## src/rtl/mm_accel_ctrl_tiled.sv

```systemverilog
`timescale 1ns/1ps
// Control FSM for the row-oriented matrix-multiply accelerator: A-row load, K-tile MAC, C-row store.
// Optional per-phase watchdog is built when MM_CTRL_TIMEOUT_EN is defined.
module mm_accel_ctrl_tiled #(
  parameter  int unsigned MAX_ROWS       = 16,
  parameter  int unsigned MAX_KTILES     = 8,
  parameter  int unsigned TIMEOUT_CYCLES = 1024,
  localparam int unsigned ROW_W          = $clog2(MAX_ROWS + 1),
  localparam int unsigned KT_W           = $clog2(MAX_KTILES + 1)
) (
  input  logic             clk,
  input  logic             rst_n,
  input  logic             start,
  input  logic [ROW_W-1:0] cfg_rows,
  input  logic [KT_W-1:0]  cfg_ktiles,
  input  logic             abort,
  input  logic             a_done,
  input  logic             mac_done,
  input  logic             c_done,
  output logic             load_a_en,
  output logic             mac_en,
  output logic             mac_clear,
  output logic             store_c_en,
  output logic [ROW_W-1:0] row_idx,
  output logic [KT_W-1:0]  ktile_idx,
  output logic             busy,
  output logic             done,
  output logic             err,
  output logic [1:0]       err_code
);

  // Phase states use their watchdog error code as their low two bits.
  typedef enum logic [2:0] {
    S_IDLE    = 3'd0,
    S_LOAD_A  = 3'd1,
    S_MAC     = 3'd2,
    S_STORE_C = 3'd3,
    S_DONE    = 3'd4
  } state_e;

  state_e           state_q, state_d;
  logic [ROW_W-1:0] rows_q, rows_d, row_q, row_d;
  logic [KT_W-1:0]  ktiles_q, ktiles_d, kt_q, kt_d;
  logic             load_a_en_q, load_a_en_d;
  logic             mac_en_q, mac_en_d;
  logic             mac_clear_q, mac_clear_d;
  logic             store_c_en_q, store_c_en_d;
  logic             busy_q, busy_d;
  logic             done_q, done_d;

`ifdef MM_CTRL_TIMEOUT_EN
  localparam int unsigned CNT_W = $clog2(TIMEOUT_CYCLES + 1);
  logic [CNT_W-1:0] cnt_q, cnt_d;
  logic             err_q, err_d;
  logic [1:0]       err_code_q, err_code_d;
  logic             in_phase_c;
`endif

  always_comb begin
    state_d  = state_q;
    rows_d   = rows_q;
    ktiles_d = ktiles_q;
    row_d    = row_q;
    kt_d     = kt_q;
`ifdef MM_CTRL_TIMEOUT_EN
    err_d      = err_q;
    err_code_d = err_code_q;
    in_phase_c = (state_q == S_LOAD_A) || (state_q == S_MAC) || (state_q == S_STORE_C);
`endif

    case (state_q)
      S_IDLE: begin
        if (start) begin
          rows_d   = cfg_rows;
          ktiles_d = (cfg_ktiles == '0) ? KT_W'(1) : cfg_ktiles;
          row_d    = '0;
          kt_d     = '0;
          state_d  = (cfg_rows == '0) ? S_DONE : S_LOAD_A;
`ifdef MM_CTRL_TIMEOUT_EN
          err_d      = 1'b0;
          err_code_d = 2'b00;
`endif
        end
      end
      S_LOAD_A: begin
        if (a_done) state_d = S_MAC;
      end
      S_MAC: begin
        if (mac_done) begin
          if (kt_q == ktiles_q - KT_W'(1)) begin
            state_d = S_STORE_C;
          end else begin
            kt_d    = kt_q + KT_W'(1);
            state_d = S_LOAD_A;
          end
        end
      end
      S_STORE_C: begin
        if (c_done) begin
          if (row_q == rows_q - ROW_W'(1)) begin
            state_d = S_DONE;
          end else begin
            row_d   = row_q + ROW_W'(1);
            kt_d    = '0;
            state_d = S_LOAD_A;
          end
        end
      end
      S_DONE:  state_d = S_IDLE;
      default: state_d = S_IDLE;
    endcase

`ifdef MM_CTRL_TIMEOUT_EN
    // Watchdog fires only when the phase is still waiting on its own done.
    if (in_phase_c && !abort && (state_d == state_q) &&
        (cnt_q == CNT_W'(TIMEOUT_CYCLES - 1))) begin
      state_d    = S_IDLE;
      err_d      = 1'b1;
      err_code_d = 2'(state_q);
    end
`endif

    // Abort overrides any completion in the same cycle and leaves indices untouched.
    if (abort && (state_q != S_IDLE)) begin
      state_d = S_IDLE;
      row_d   = row_q;
      kt_d    = kt_q;
    end

`ifdef MM_CTRL_TIMEOUT_EN
    if (state_d != state_q) cnt_d = '0;
    else if (in_phase_c)    cnt_d = cnt_q + CNT_W'(1);
    else                    cnt_d = cnt_q;
`endif

    load_a_en_d  = (state_d == S_LOAD_A);
    mac_en_d     = (state_d == S_MAC);
    mac_clear_d  = (state_d == S_MAC) && (state_q != S_MAC) && (kt_d == '0);
    store_c_en_d = (state_d == S_STORE_C);
    busy_d       = (state_d != S_IDLE);
    done_d       = (state_d == S_DONE);
  end

  always_ff @(posedge clk or negedge rst_n) begin
    if (!rst_n) begin
      state_q      <= S_IDLE;
      rows_q       <= '0;
      ktiles_q     <= '0;
      row_q        <= '0;
      kt_q         <= '0;
      load_a_en_q  <= 1'b0;
      mac_en_q     <= 1'b0;
      mac_clear_q  <= 1'b0;
      store_c_en_q <= 1'b0;
      busy_q       <= 1'b0;
      done_q       <= 1'b0;
`ifdef MM_CTRL_TIMEOUT_EN
      cnt_q        <= '0;
      err_q        <= 1'b0;
      err_code_q   <= 2'b00;
`endif
    end else begin
      state_q      <= state_d;
      rows_q       <= rows_d;
      ktiles_q     <= ktiles_d;
      row_q        <= row_d;
      kt_q         <= kt_d;
      load_a_en_q  <= load_a_en_d;
      mac_en_q     <= mac_en_d;
      mac_clear_q  <= mac_clear_d;
      store_c_en_q <= store_c_en_d;
      busy_q       <= busy_d;
      done_q       <= done_d;
`ifdef MM_CTRL_TIMEOUT_EN
      cnt_q        <= cnt_d;
      err_q        <= err_d;
      err_code_q   <= err_code_d;
`endif
    end
  end

  assign load_a_en  = load_a_en_q;
  assign mac_en     = mac_en_q;
  assign mac_clear  = mac_clear_q;
  assign store_c_en = store_c_en_q;
  assign row_idx    = row_q;
  assign ktile_idx  = kt_q;
  assign busy       = busy_q;
  assign done       = done_q;

`ifdef MM_CTRL_TIMEOUT_EN
  assign err      = err_q;
  assign err_code = err_code_q;
`else
  logic unused_timeout;
  assign unused_timeout = |TIMEOUT_CYCLES;
  assign err      = 1'b0;
  assign err_code = 2'b00;
`endif

endmodule

```

## config.mk

```make
export PLATFORM = ihp-sg13g2
export DESIGN_NAME = mm_accel_ctrl_tiled
export DESIGN_NICKNAME = d
export VERILOG_FILES = /design/src/rtl/mm_accel_ctrl_tiled.sv
export SDC_FILE = /design/constraint.sdc
export NUM_CORES = 1
export LEC_CHECK = 0
export ABC_AREA = 1
export ABC_CLOCK_PERIOD_IN_PS = 2050
export BUFFER_PORTS_ARGS = -buffer_cell sg13g2_buf_2
export CAP_MARGIN = 5
export CORE_MARGIN = 20
export CORE_UTILIZATION = 49
export CTS_CLUSTER_DIAMETER = 80
export CTS_CLUSTER_SIZE = 8
export DETAILED_ROUTE_END_ITERATION = 10
export GPL_TIMING_DRIVEN = 0
export PLACE_DENSITY = 0.73
export SYNTH_ARGS = -nofsm -noshare
export SYNTH_HDL_FRONTEND = slang
export SYNTH_SLANG_ARGS = --single-unit
```

## constraint.sdc

```tcl
create_clock -name clk -period 2.05 [get_ports clk]
set_input_delay 0.1025 -clock clk [delete_from_list [all_inputs] [get_ports clk]]
set_output_delay 0.1025 -clock clk [all_outputs]
set_load 0.01 [all_outputs]
```

# Word-level counts from Yosys, hierarchy flattened
# Index checks and enable logic that the tools add are counted.
# Widths: inputs -> output; s select.
[totals]
regBits = 27
latch_bits = 0
ram_bits = 0
romBits = 0
input_bits = 16
output_inout_bits = 18
wordCells = 62
mem_count = 0
[op_classes]
addsub = 4
mul = 0
div_mod_pow = 0
magnitude_cmp = 0
n_eq_ne = 13
shift = 0
mux = 21
bitwise_logic = 1
reduce_logical = 12
[op_table]
columns = ["op", "count"]
rows = [
  ["$mux 4", 7],
  ["$mux 3", 7],
  ["$mux 5", 3],
  ["$eq 3x2->1 const B", 4],
  ["$pmux 3 s4", 1],
  ["$pmux 4 s3", 1],
  ["$pmux 5 s2", 1],
  ["$logic_not 4->1", 2],
  ["$eq 3x1->1 const B", 2],
  ["$ne 2x2->1 const B", 3],
  ["$reduce_bool 3->1", 2],
  ["$add 5x1->5 const B", 1],
  ["$eq 5x5->1", 1],
  ["$logic_not 5->1", 1],
  ["$reduce_and 5->1", 1],
  ["$sub 5x1->5 const B", 1],
  ["$add 4x1->4 const B", 1],
  ["$eq 4x4->1", 1],
  ["$sub 4x1->4 const B", 1],
  ["$eq 3x3->1 const B", 1],
  ["$logic_and 1x1->1", 3],
  ["$logic_not 3->1", 1],
  ["$ne 3x2->1 const B", 1],
  ["$mux 2", 1],
  ["other kinds (3)", 3],
]

# Longest topological paths before layout
# Gate-level depths: netlist of the first run.
[depth]
word_depth = 9
mapped_depth = 13

# Worst setup path before layout of the first run
# No wires, ideal clock.
[synth_timing]
path_type = "register to register"
from = "reg state_q[2]"
to = "reg row_q[4] (netlist: row_idx[4])"
setup_ns = 0.119
t_arrival_ns = 1.095
path_slack_ns = 0.836
stages_incl_launch_ff = 10
synth_period_minus_slack_ns = 1.214
path_cell_list = "dfrbpq_1 > nor2_2 > nand2_2 > inv_2 > nand2_2 > o21ai_1 > nand4_1 > nand2_2 > a21oi_1 > or2_1"
[synth_between]
elab_chain_cells = 4
word_cells_on_any_way = 11
cone_classes = "eq/ne: 4; mux: 1; bitwise: 1; reduce/logical: 5"
[synth_lines]
columns = ["item", "line_no", "text"]
rows = [
  ["start, declared", "41", "state_e state_q, state_d;"],
  ["start signal, assigned", "163", "state_q <= state_d;"],
  ["parallel branches: the longest is 4 deep, another holds $reduce_and 5->1", "--", ""],
  ["end signal, assigned", "166", "row_q <= row_d;"],
  ["end, declared", "42", "logic [ROW_W-1:0] rows_q, rows_d, row_q, row_d;"],
]
# Several ways; the timed one is not identified.
# A chain may end at the register's enable or synchronous reset.

# Worst setup path in the final report of the first run
# Same ends and word-level chain as after synthesis.

==> out/metrics.cfg, run 1 <==
[worst_hold_path]
hp-class = in2reg
worstHoldEndpoint = rows_q[1]$_DFFE_PN0P_
hold_depth = 3
holdCritStartpoint = cfg_rows[1]

[route]
vias_per_cell = 5.34
ant_nets = 0
wire_per_inst_um = 19.6
wl_um = 4940
vias = 1346
drt_iter0_markers = 64
drt_first_pass_iters = 4
drc = 0

[power_and_ir_drop]
seq_power_share_pct = 57.3
clockPowerShare_pct = 12.1
comb_power_share_pct = 30.7
p_sw_mw = 0.466
p_per_area_nw_per_um2 = 519
ir_worst_vdd_v = 0.00430
swShare_pct = 27.7
p_int_mw = 1.22
p_leak_nw = 146

[timing]
setup_viol = 0
drv_fanout = 0
rsz0062_at_grt = no
fin_crit_sh_pct = 73.0
final_hold_viol_count = 0
fin_crit_ps = 1500
fin_setup_tns_ps = 0
clock_skew_ps = 5.54
tightest_slew_ps = 326
fmax_mhz = 668
drv_slew = 0
slew_headroom_pct = 87.0

[cts]
clockBufferDepth = 2
clock-sinks = 26
clk_pin_slew_worst_paths_ps = 50
postCtsSetupRepairBufs = 0
hold_buffers = 0
cts_buffers = 5
cts_tree = built
clk_latency_ps = 200
ctsRootBufferMaster = buf_4
postCtsResizedCells = 0
cts_max_level = 2

[yosys]
ys_seq_area_share_pct = 45.2
synth_flop_cell = dfrbpq_1
syn-cell-area_um2 = 2820
synth_cell_types = 27
synth_cells = 206
syn_area_per_cell_um2 = 13.7
ys_ff_latch = 26
yosys_warnings = 1

[cells_and_area]
area_growth_pct = 14.9
nNetsFinal = 268
antenna_cells = 0
fin_util_pct = 59.8
seq_area_um2 = 1270
multiInputGateArea_um2 = 1340
drive_above_1_share_pct = 18.7
fillCellCount = 318

[floorplanning]
n_tap_cell = 0
initial_core_util_pct = 52.1
die_h_um = 116
num_io_pins = 34
die_x_um = 116
dieArea_um2 = 13400
rows = 19
core_um2 = 5410

[setup_path]
crit_type = reg2reg
path_cells = nor2_2, nand2_2, inv_2, nand2_2, buf_1, o21ai_1, nand4_1, nand2_2, a21oi_1, or2_1
worstReg2RegEnd = row_idx[4]$_DFFE_PN0P_
cpMostUsedCell = nand2_2
worstRegToRegCells = 10
critPathSlowestCell = nand4_1
end_kind = register
rrSetupSlack_ps = 550
start_kind = register
worstPathRequired_ps = 2140
slowest_delay_ps = 320
cp_max_fo = 8
rr_startpoint = state_q[2]$_DFF_PN0_
worstPathArrival_ps = 1590

[outcome]
status = finished, final reports clean

[global_route]
grt.total_usage_pct = 5.23
grt_pass1_wl_um = 7800
grt_pass1_vias = 1329
grt_max_degree = 9
gr-total-overflow = 0
antenna_found_initial = 0

[placed_design]
io_buffers = 30
hpwl_um = 4030
routabilityCongestion = 0.492

[flow_run]
cap_violations = 0

-- area by class of cell --
cell class | instances | share of cell area (%)
Buffer | 4 | 0.896
Clock buffer | 5 | 2.24
Clock inverter | 2 | 0.336
Inverter | 30 | 5.10
Multi-Input combinational cell | 145 | 41.5
Sequential cell | 26 | 39.3
Tie cell | 3 | 0.672
Timing Repair Buffer | 37 | 9.97
-- cells in the final DEF (no fill, tap or decap) --
cell / count
dfrbpq_1: 26
nor3_1: 7
nor2_1: 22
buf_1: 11
nand3b_1: 2
xnor2_1: 8
nand2_2: 6
or2_1: 2
nand2b_1: 2
nor3_2: 1
buf_4: 5
a21o_1: 1
nand2_1: 36
nor2b_1: 8
nor2_2: 3
nor2b_2: 1
inv_2: 1
nor4_1: 2
o21ai_1: 8
a22oi_1: 1
xor2_1: 3
and2_1: 2
a21oi_1: 14
nand4_1: 1
tielo: 3
mux2_1: 3
buf_2: 30
inv_1: 31
nand3_1: 12
-- power groups by stage --
| stage | Clock [mW] | Combinational (mW) | Sequential [mW] |
|---|---|---|---|
| 2_1_floorplan | 0 | 0.373 | 0.972 |
| 3_3_place_gp | 0 | 0.502 | 0.973 |
| 3_5_place_dp | 0 | 0.518 | 0.974 |
| 4_1_cts | 0.211 | 0.520 | 0.965 |
| 5_1_grt | 0.226 | 0.580 | 0.976 |
| 6_report | 0.203 | 0.516 | 0.963 |
-- sequential cells by signal (all words and copies together), names as in the netlist --
name	count
busy	1
ktile_idx	4
ktiles_q	4
load_a_en	1
mac_clear	1
mac_en	1
row_idx	5
rows_q	5
state_q	3
store_c_en	1
-- worst max path at each step --
stage	start	cells past startpoint	endpoint	slack (ps)
2_1_floorplan	state_q[2]$_DFF_PN0_	9	row_idx[4]$_DFFE_PN0P_	840
4_1_cts	state_q[2]$_DFF_PN0_	10	row_idx[4]$_DFFE_PN0P_	550
5_1_grt	state_q[2]$_DFF_PN0_	10	row_idx[4]$_DFFE_PN0P_	420
6_report	state_q[2]$_DFF_PN0_	10	row_idx[4]$_DFFE_PN0P_	550
3_3_place_gp	state_q[2]$_DFF_PN0_	9	row_idx[4]$_DFFE_PN0P_	640
3_5_place_dp	state_q[2]$_DFF_PN0_	10	row_idx[4]$_DFFE_PN0P_	550
-- synth_stat cells, types with 2 or more instances --
master	number	area [µm²]
nand3_1	12	109
nor2_1	22	160
nor3_1	7	63.5
xor2_1	3	43.5
o21ai_1	8	72.6
or2_1	2	18.1
nand2_2	6	65.3
nand2b_1	2	18.1
nor2b_1	8	72.6
a21oi_1	14	127
dfrbpq_1	26	1270
nor2_2	3	32.7
nor4_1	2	21.8
mux2_1	3	54.4
nand3b_1	2	25.4
and2_1	2	18.1
xnor2_1	8	116
buf_1	4	29.0
inv_1	29	158
nand2_1	36	261
-- kinds of logic (layout without fill, tap and decap cells) --
group           count (synthesis)  count (layout)  synth area share, %
compound gates                 24              24                 7.92
xor+xnor                       11              11                 5.67
buf+inv                        34              78                 6.89
flops                          26              26                 45.2
mux                             3               3                 1.93
other cells                     1               3                0.258
simple gates                  107             107                 32.1
-- worst max-delay path, delay by kind of cell (launching register included) --
family | cells | cell delay, ps
buffers and inverters | 2 | 230
DFF | 1 | 240
AOI/OAI and AO/OA | 2 | 170
and+or+nand+nor | 6 | 750
-- metal layers --
layer   GRT usage (%)  up-vias  wire length (µm)
Metal1              -      756                 -
Metal3           8.16        8              2220
Metal4              0        0                18
Metal2           13.5      582              2700
Metal5              0        -                 0
-- per-stage QoR --
step	cells	power [mW]	hold slack (ps)	setup WS (ps)	area [µm²]
floorplan	208	1.35	200	836	2830
global placement	238	1.47	287	638	3100
detailed placement	245	1.49	290	548	3160
CTS	252	1.70	78.5	549	3240
global route	252	1.78	76.6	423	3240
finish	252	1.68	83.7	553	3240
No activity file was read; power rests on OpenSTA's default activity.
==> run 2: changes to the inputs <==
Settings changed: ABC_CLOCK_PERIOD_IN_PS 2050 to 1200, PLACE_DENSITY 0.73 to 0.76.
Clock period 2.05 ns to 1.2 ns, I/O delays scaled along.
==> out/metrics.cfg, run 2 (synthesis gave the netlist of run 1 again) <==
[outcome]
status = complete, but fails checks  ; was finished, final reports clean
violations = setup timing

[cells_and_area]
nNetsFinal = 302  ; was 268
fin_util_pct = 67.6  ; was 59.8%
antenna_cells = 0  ; unchanged
final_common_cell = buf_1  ; was nand2_1
layout_common_cells = 39 x buf_1, 32 x buf_2, 28 x inv_1  ; was 36 x nand2_1, 31 x inv_1, 30 x buf_2
drive_above_1_share_pct = 30.0  ; was 18.7%
fillCellCount = 270  ; was 318
area_growth_pct = 29.8  ; was 14.9%

[cts]
clk_pin_slew_worst_paths_ps = 50  ; about the same
hold_buffers = 0  ; unchanged
clock-sinks = 26  ; unchanged
cts_buffers = 5  ; unchanged
cts_max_level = 2  ; unchanged
clockBufferDepth = 2  ; unchanged
ctsRootBufferMaster = buf_4  ; unchanged
cts_tree = built  ; unchanged
clk_latency_ps = 200  ; about the same

[floorplanning]
die_h_um = 116  ; unchanged
dieArea_um2 = 13400  ; unchanged
core_um2 = 5410  ; unchanged
die_x_um = 116  ; unchanged
rows = 19  ; unchanged
initial_core_util_pct = 52.1  ; unchanged
n_tap_cell = 0  ; unchanged
num_io_pins = 34  ; unchanged

[setup_path]
crit_type = reg2reg  ; unchanged
cp_max_fo = 5  ; was 8
worstPathArrival_ps = 1340  ; was 1590 ps
start_kind = register  ; unchanged
end_kind = register  ; unchanged
worstPathRequired_ps = 1290  ; was 2140 ps

[route]
drc = 0  ; unchanged
ant_nets = 0  ; unchanged
drt_first_pass_iters = 4  ; unchanged
vias = 1491  ; was 1346
wire_per_inst_um = 19.3  ; was 19.6 µm
drt_iter0_markers = 44  ; was 64
wl_um = 5540  ; was 4940 µm
vias_per_cell = 5.20  ; was 5.34

[timing]
fin_ws_ps = -46.5  ; was 553 ps
final_hold_viol_count = 0  ; unchanged
slew_headroom_pct = 87.8  ; was 87.0%
tightest_slew_ps = 306  ; was 326 ps
fin_crit_ps = 1250  ; was 1500 ps
fmax_mhz = 802  ; was 668 MHz
drv_fanout = 0  ; unchanged
drv_slew = 0  ; unchanged
fin_crit_sh_pct = 104  ; was 73.0%
rsz0062_at_grt = yes  ; was no
clock_skew_ps = 5.74  ; was 5.54 ps
setup_viol = 6  ; was 0

[global_route]
antenna_found_initial = 0  ; unchanged
grt_pass1_wl_um = 8800  ; was 7800 µm
gr-total-overflow = 0  ; unchanged
grt.total_usage_pct = 5.89  ; was 5.23%
grt_pass1_vias = 1447  ; was 1329
grt_max_degree = 9  ; unchanged

[power_and_ir_drop]
ir_worst_vdd_v = 0.0120  ; was 0.00430 V
p_per_area_nw_per_um2 = 865  ; was 519 nW/µm²
p_leak_nw = 132  ; was 146 nW

[placed_design]
place_ws_ps = -244  ; was 548 ps
io_buffers = 30  ; unchanged
routabilityCongestion = 0.501  ; was 0.492
hpwl_um = 4000  ; was 4030 µm

[flow_run]
cap_violations = 0  ; unchanged

[worst_hold_path]
hp-class = in2reg  ; unchanged

[run 2: critical path: stages, from the launching register on]
cell and delay (ps):
dfrbpq_2 220, buf_1 80, xnor2_1 90, nand2_1 60
nand2_1 50, nor2b_2 110, nand3_1 110, buf_2 110
nand2_2 40, nand2_2 60, nand3_1 40, nand2_1 60
buf_1 80, inv_1 30
[run 2: report_power, final]
group	total, mW	switching (mW)	internal, mW
Clock	0.354	0.185	0.168
Sequential	1.67	0.119	1.55
Combinational	1.14	0.604	0.539
Total	3.16	0.908	2.26
[run 2: final cells by class]
class	instances	area, µm²	share of cell area (%)
tie	3	21.8	0.595
timing repair buffer	71	628	17.2
sequential	26	1290	35.3
buffer	4	29.0	0.794
clock buffer	6	79.8	2.18
multi-input combinational	145	1430	39.0
inverter	30	171	4.66
clock inverter	2	10.9	0.298
[run 2: what timing repair did]
| action | 4_1_cts | 5_1_grt |
|---|---|---|
| pin swaps | 12 | 12 |
| gates resized for setup | 20 | 17 |
| setup buffers | 30 | 6 |
| setup endpoints to repair | 10 | 19 |
| hold endpoints to repair | 0 | 0 |
[run 2: layer usage]
metal,GRT usage [%],routed length [µm]
Metal3,9.02,2450
Metal2,15.3,2890
Metal5,0,0
Metal4,0,196
[run 2: path summary, 6_finish.rpt]
check                                        from                endpoint  slack (ps)  depth (start not counted)
max reg2reg                 rows_q[1]$_DFFE_PN0P_  ktile_idx[1]$_DFF_PN0_         -50                         13
min                                   cfg_rows[2]   rows_q[2]$_DFFE_PN0P_          40                          3
max in group asynchronous                   rst_n  row_idx[0]$_DFFE_PN0P_         760                          3
min reg2reg                row_idx[0]$_DFFE_PN0P_  row_idx[0]$_DFFE_PN0P_         310                          1
max                         rows_q[1]$_DFFE_PN0P_  ktile_idx[1]$_DFF_PN0_         -50                         13
min in group asynchronous                   rst_n    state_q[1]$_DFF_PN0_         330                          3
[run 2: through the flow]
stage	total power, mW	hold slack [ps]	setup TNS (ps)	instance area (µm²)	cells
2_1_floorplan	2.30	157	0	2840	208
3_3_place_gp	2.51	245	-653	3110	238
3_5_place_dp	2.55	247	-1410	3160	245
4_1_cts	3.09	36.1	-64.0	3550	283
5_1_grt	3.37	28.4	-1360	3660	287
6_report	3.16	41.5	-228	3660	287
==> run 3: changes to the inputs <==
--- a/constraint.sdc
+++ b/constraint.sdc
@@ -3,2 +3,2 @@
 set_output_delay 0.06 -clock clk [all_outputs]
-set_load 0.01 [all_outputs]
+set_load 0.005 [all_outputs]
==> out/metrics.cfg, run 3 (synthesis gave the netlist of run 1 again) <==
[outcome]
status = complete, but fails checks  ; unchanged
violations = setup timing  ; unchanged

[timing]
finalHoldWorstSlack_ps = 42.7  ; was 41.5 ps
clock_skew_ps = 7.50  ; was 5.74 ps
fin_setup_tns_ps = -1010  ; was -228 ps
slew_headroom_pct = 90.2  ; was 87.8%
fin_ws_ps = -132  ; was -46.5 ps
fmax_mhz = 750  ; was 802 MHz
fin_crit_ps = 1330  ; was 1250 ps
final_hold_viol_count = 0  ; unchanged
fin_crit_sh_pct = 111  ; was 104%
drv_fanout = 0  ; unchanged
setup_viol = 9  ; was 6
drv_slew = 0  ; unchanged
rsz0062_at_grt = yes  ; unchanged
tightest_slew_ps = 246  ; was 306 ps

[flow_run]
cap_violations = 0  ; unchanged

[floorplanning]
num_io_pins = 34  ; unchanged
initial_core_util_pct = 52.1  ; unchanged
die_x_um = 116  ; unchanged
die_h_um = 116  ; unchanged
core_um2 = 5410  ; unchanged
rows = 19  ; unchanged
n_tap_cell = 0  ; unchanged
dieArea_um2 = 13400  ; unchanged

[cells_and_area]
final_common_cell = buf_2  ; was buf_1
nNetsFinal = 299  ; was 302
antenna_cells = 0  ; unchanged
layout_common_cells = 37 x buf_2, 35 x buf_1, 30 x nand2_1  ; was 39 x buf_1, 32 x buf_2, 28 x inv_1
area_growth_pct = 26.9  ; was 29.8%
drive_above_1_share_pct = 29.7  ; was 30.0%

[route]
vias = 1547  ; was 1491
wl_um = 5710  ; was 5540 µm
vias_per_cell = 5.47  ; was 5.20
drt_first_pass_iters = 4  ; unchanged
drt_iter0_markers = 77  ; was 44
drc = 0  ; unchanged
wire_per_inst_um = 20.2  ; was 19.3 µm
ant_nets = 0  ; unchanged

[power_and_ir_drop]
p_per_area_nw_per_um2 = 867  ; was 865 nW/µm²
p_leak_nw = 131  ; was 132 nW
ir_worst_vdd_v = 0.00900  ; was 0.0120 V

[setup_path]
rrSetupSlack_ps = -130  ; was -50 ps
end_kind = register  ; unchanged
worstPathRequired_ps = 1290  ; about the same
start_kind = register  ; unchanged
crit_type = reg2reg  ; unchanged
worstRegToRegCells = 12  ; was 13
rr_startpoint = rows_q[1]$_DFFE_PN0P_  ; unchanged
cp_max_fo = 5  ; unchanged
worstPathArrival_ps = 1420  ; was 1340 ps
worstReg2RegEnd = row_idx[4]$_DFFE_PN0P_  ; was ktile_idx[1]$_DFF_PN0_

[global_route]
grt_max_degree = 9  ; unchanged
grt_pass1_wl_um = 8820  ; was 8800 µm
grt.total_usage_pct = 5.82  ; was 5.89%
gr-total-overflow = 0  ; unchanged
antenna_found_initial = 0  ; unchanged
grt_pass1_vias = 1500  ; was 1447

[cts]
clockBufferDepth = 2  ; unchanged
hold_buffers = 0  ; unchanged
clock-sinks = 26  ; unchanged
clk_pin_slew_worst_paths_ps = 50  ; about the same
cts_max_level = 2  ; unchanged
cts_buffers = 5  ; unchanged
cts_tree = built  ; unchanged
clk_latency_ps = 200  ; about the same
ctsRootBufferMaster = buf_4  ; unchanged

[placed_design]
routabilityCongestion = 0.498  ; was 0.501
hpwl_um = 4030  ; was 4000 µm
io_buffers = 30  ; unchanged

[worst_hold_path]
holdCritStartpoint = cfg_rows[1]  ; was cfg_rows[2]
hp-class = in2reg  ; unchanged
worstHoldEndpoint = rows_q[1]$_DFFE_PN0P_  ; was rows_q[2]$_DFFE_PN0P_
hold_depth = 3  ; unchanged

-- run 3: cell types whose count changed in the layout (fill, tap and decap cells not counted), sizes merged --
cell / change
buf: -4
-- run 3: area by class of cell --
cell class | count | area (µm²)
fillers | 294 | 1840
clock buffers | 5 | 72.6
flip-flops and latches | 26 | 1290
tie cells | 3 | 21.8
clock inverters | 2 | 10.9
repair buffers | 68 | 561
inverters | 30 | 171
plain buffers | 4 | 29.0
multi-input cells | 145 | 1420
-- run 3: per-layer routing --
metal	up-vias	track usage [%]	wire [µm]
Metal1	828	-	-
Metal5	-	0	0
Metal2	661	15.4	2950
Metal4	0	0	364
Metal3	58	8.71	2390
-- run 3: power breakdown --
part / switching, mW / internal [mW]
Clock: 0.186 / 0.159
Sequential: 0.131 / 1.55
Combinational: 0.575 / 0.502
Total: 0.891 / 2.21
-- run 3: what timing repair did --
action	in CTS	in global routing
resized for setup	24	14
pin swaps	7	15
setup buffers	17	15
endpoints found under the hold margin	0	0
gates cloned	0	0
endpoints found under the setup margin	10	15
-- run 3: critical path, cell delays in order (launching register included) --
cell,delay [ps]
dfrbpq_2,220
buf_2,90
xor2_1,90
nand2_1,50
nand2_1,40
nor2b_2,120
nand3_1,120
buf_1,100
nand4_1,50
buf_2,100
nand2_2,90
a21oi_2,70
or2_1,70
-- run 3: worst max path at each step --
stage                             endpoint  depth (start not counted)  slack, ps             startpoint
finish              row_idx[4]$_DFFE_PN0P_                         12       -130  rows_q[1]$_DFFE_PN0P_
global route           mac_clear$_DFF_PN0_                         15       -240  rows_q[1]$_DFFE_PN0P_
CTS                    mac_clear$_DFF_PN0_                         14        -20  rows_q[1]$_DFFE_PN0P_
detailed placement  row_idx[4]$_DFFE_PN0P_                         10       -290   state_q[2]$_DFF_PN0_
global placement    row_idx[4]$_DFFE_PN0P_                          9       -220   state_q[2]$_DFF_PN0_
floorplan           row_idx[4]$_DFFE_PN0P_                          9          1   state_q[2]$_DFF_PN0_
-- run 3: per-stage QoR --
| stage | instances | util [%] | total power, mW | worst slack [ps] | cell area, µm² |
|---|---|---|---|---|---|
| 6_report | 283 | 66.0 | 3.10 | -132 | 3570 |
| 5_1_grt | 283 | 66.0 | 3.29 | -239 | 3570 |
| 4_1_cts | 269 | 63.8 | 3.01 | -23.7 | 3450 |
| 3_5_place_dp | 245 | 58.3 | 2.53 | -291 | 3160 |
| 3_3_place_gp | 238 | 57.4 | 2.50 | -218 | 3100 |
| 2_1_floorplan | 208 | - | 2.28 | 1.31 | 2830 |
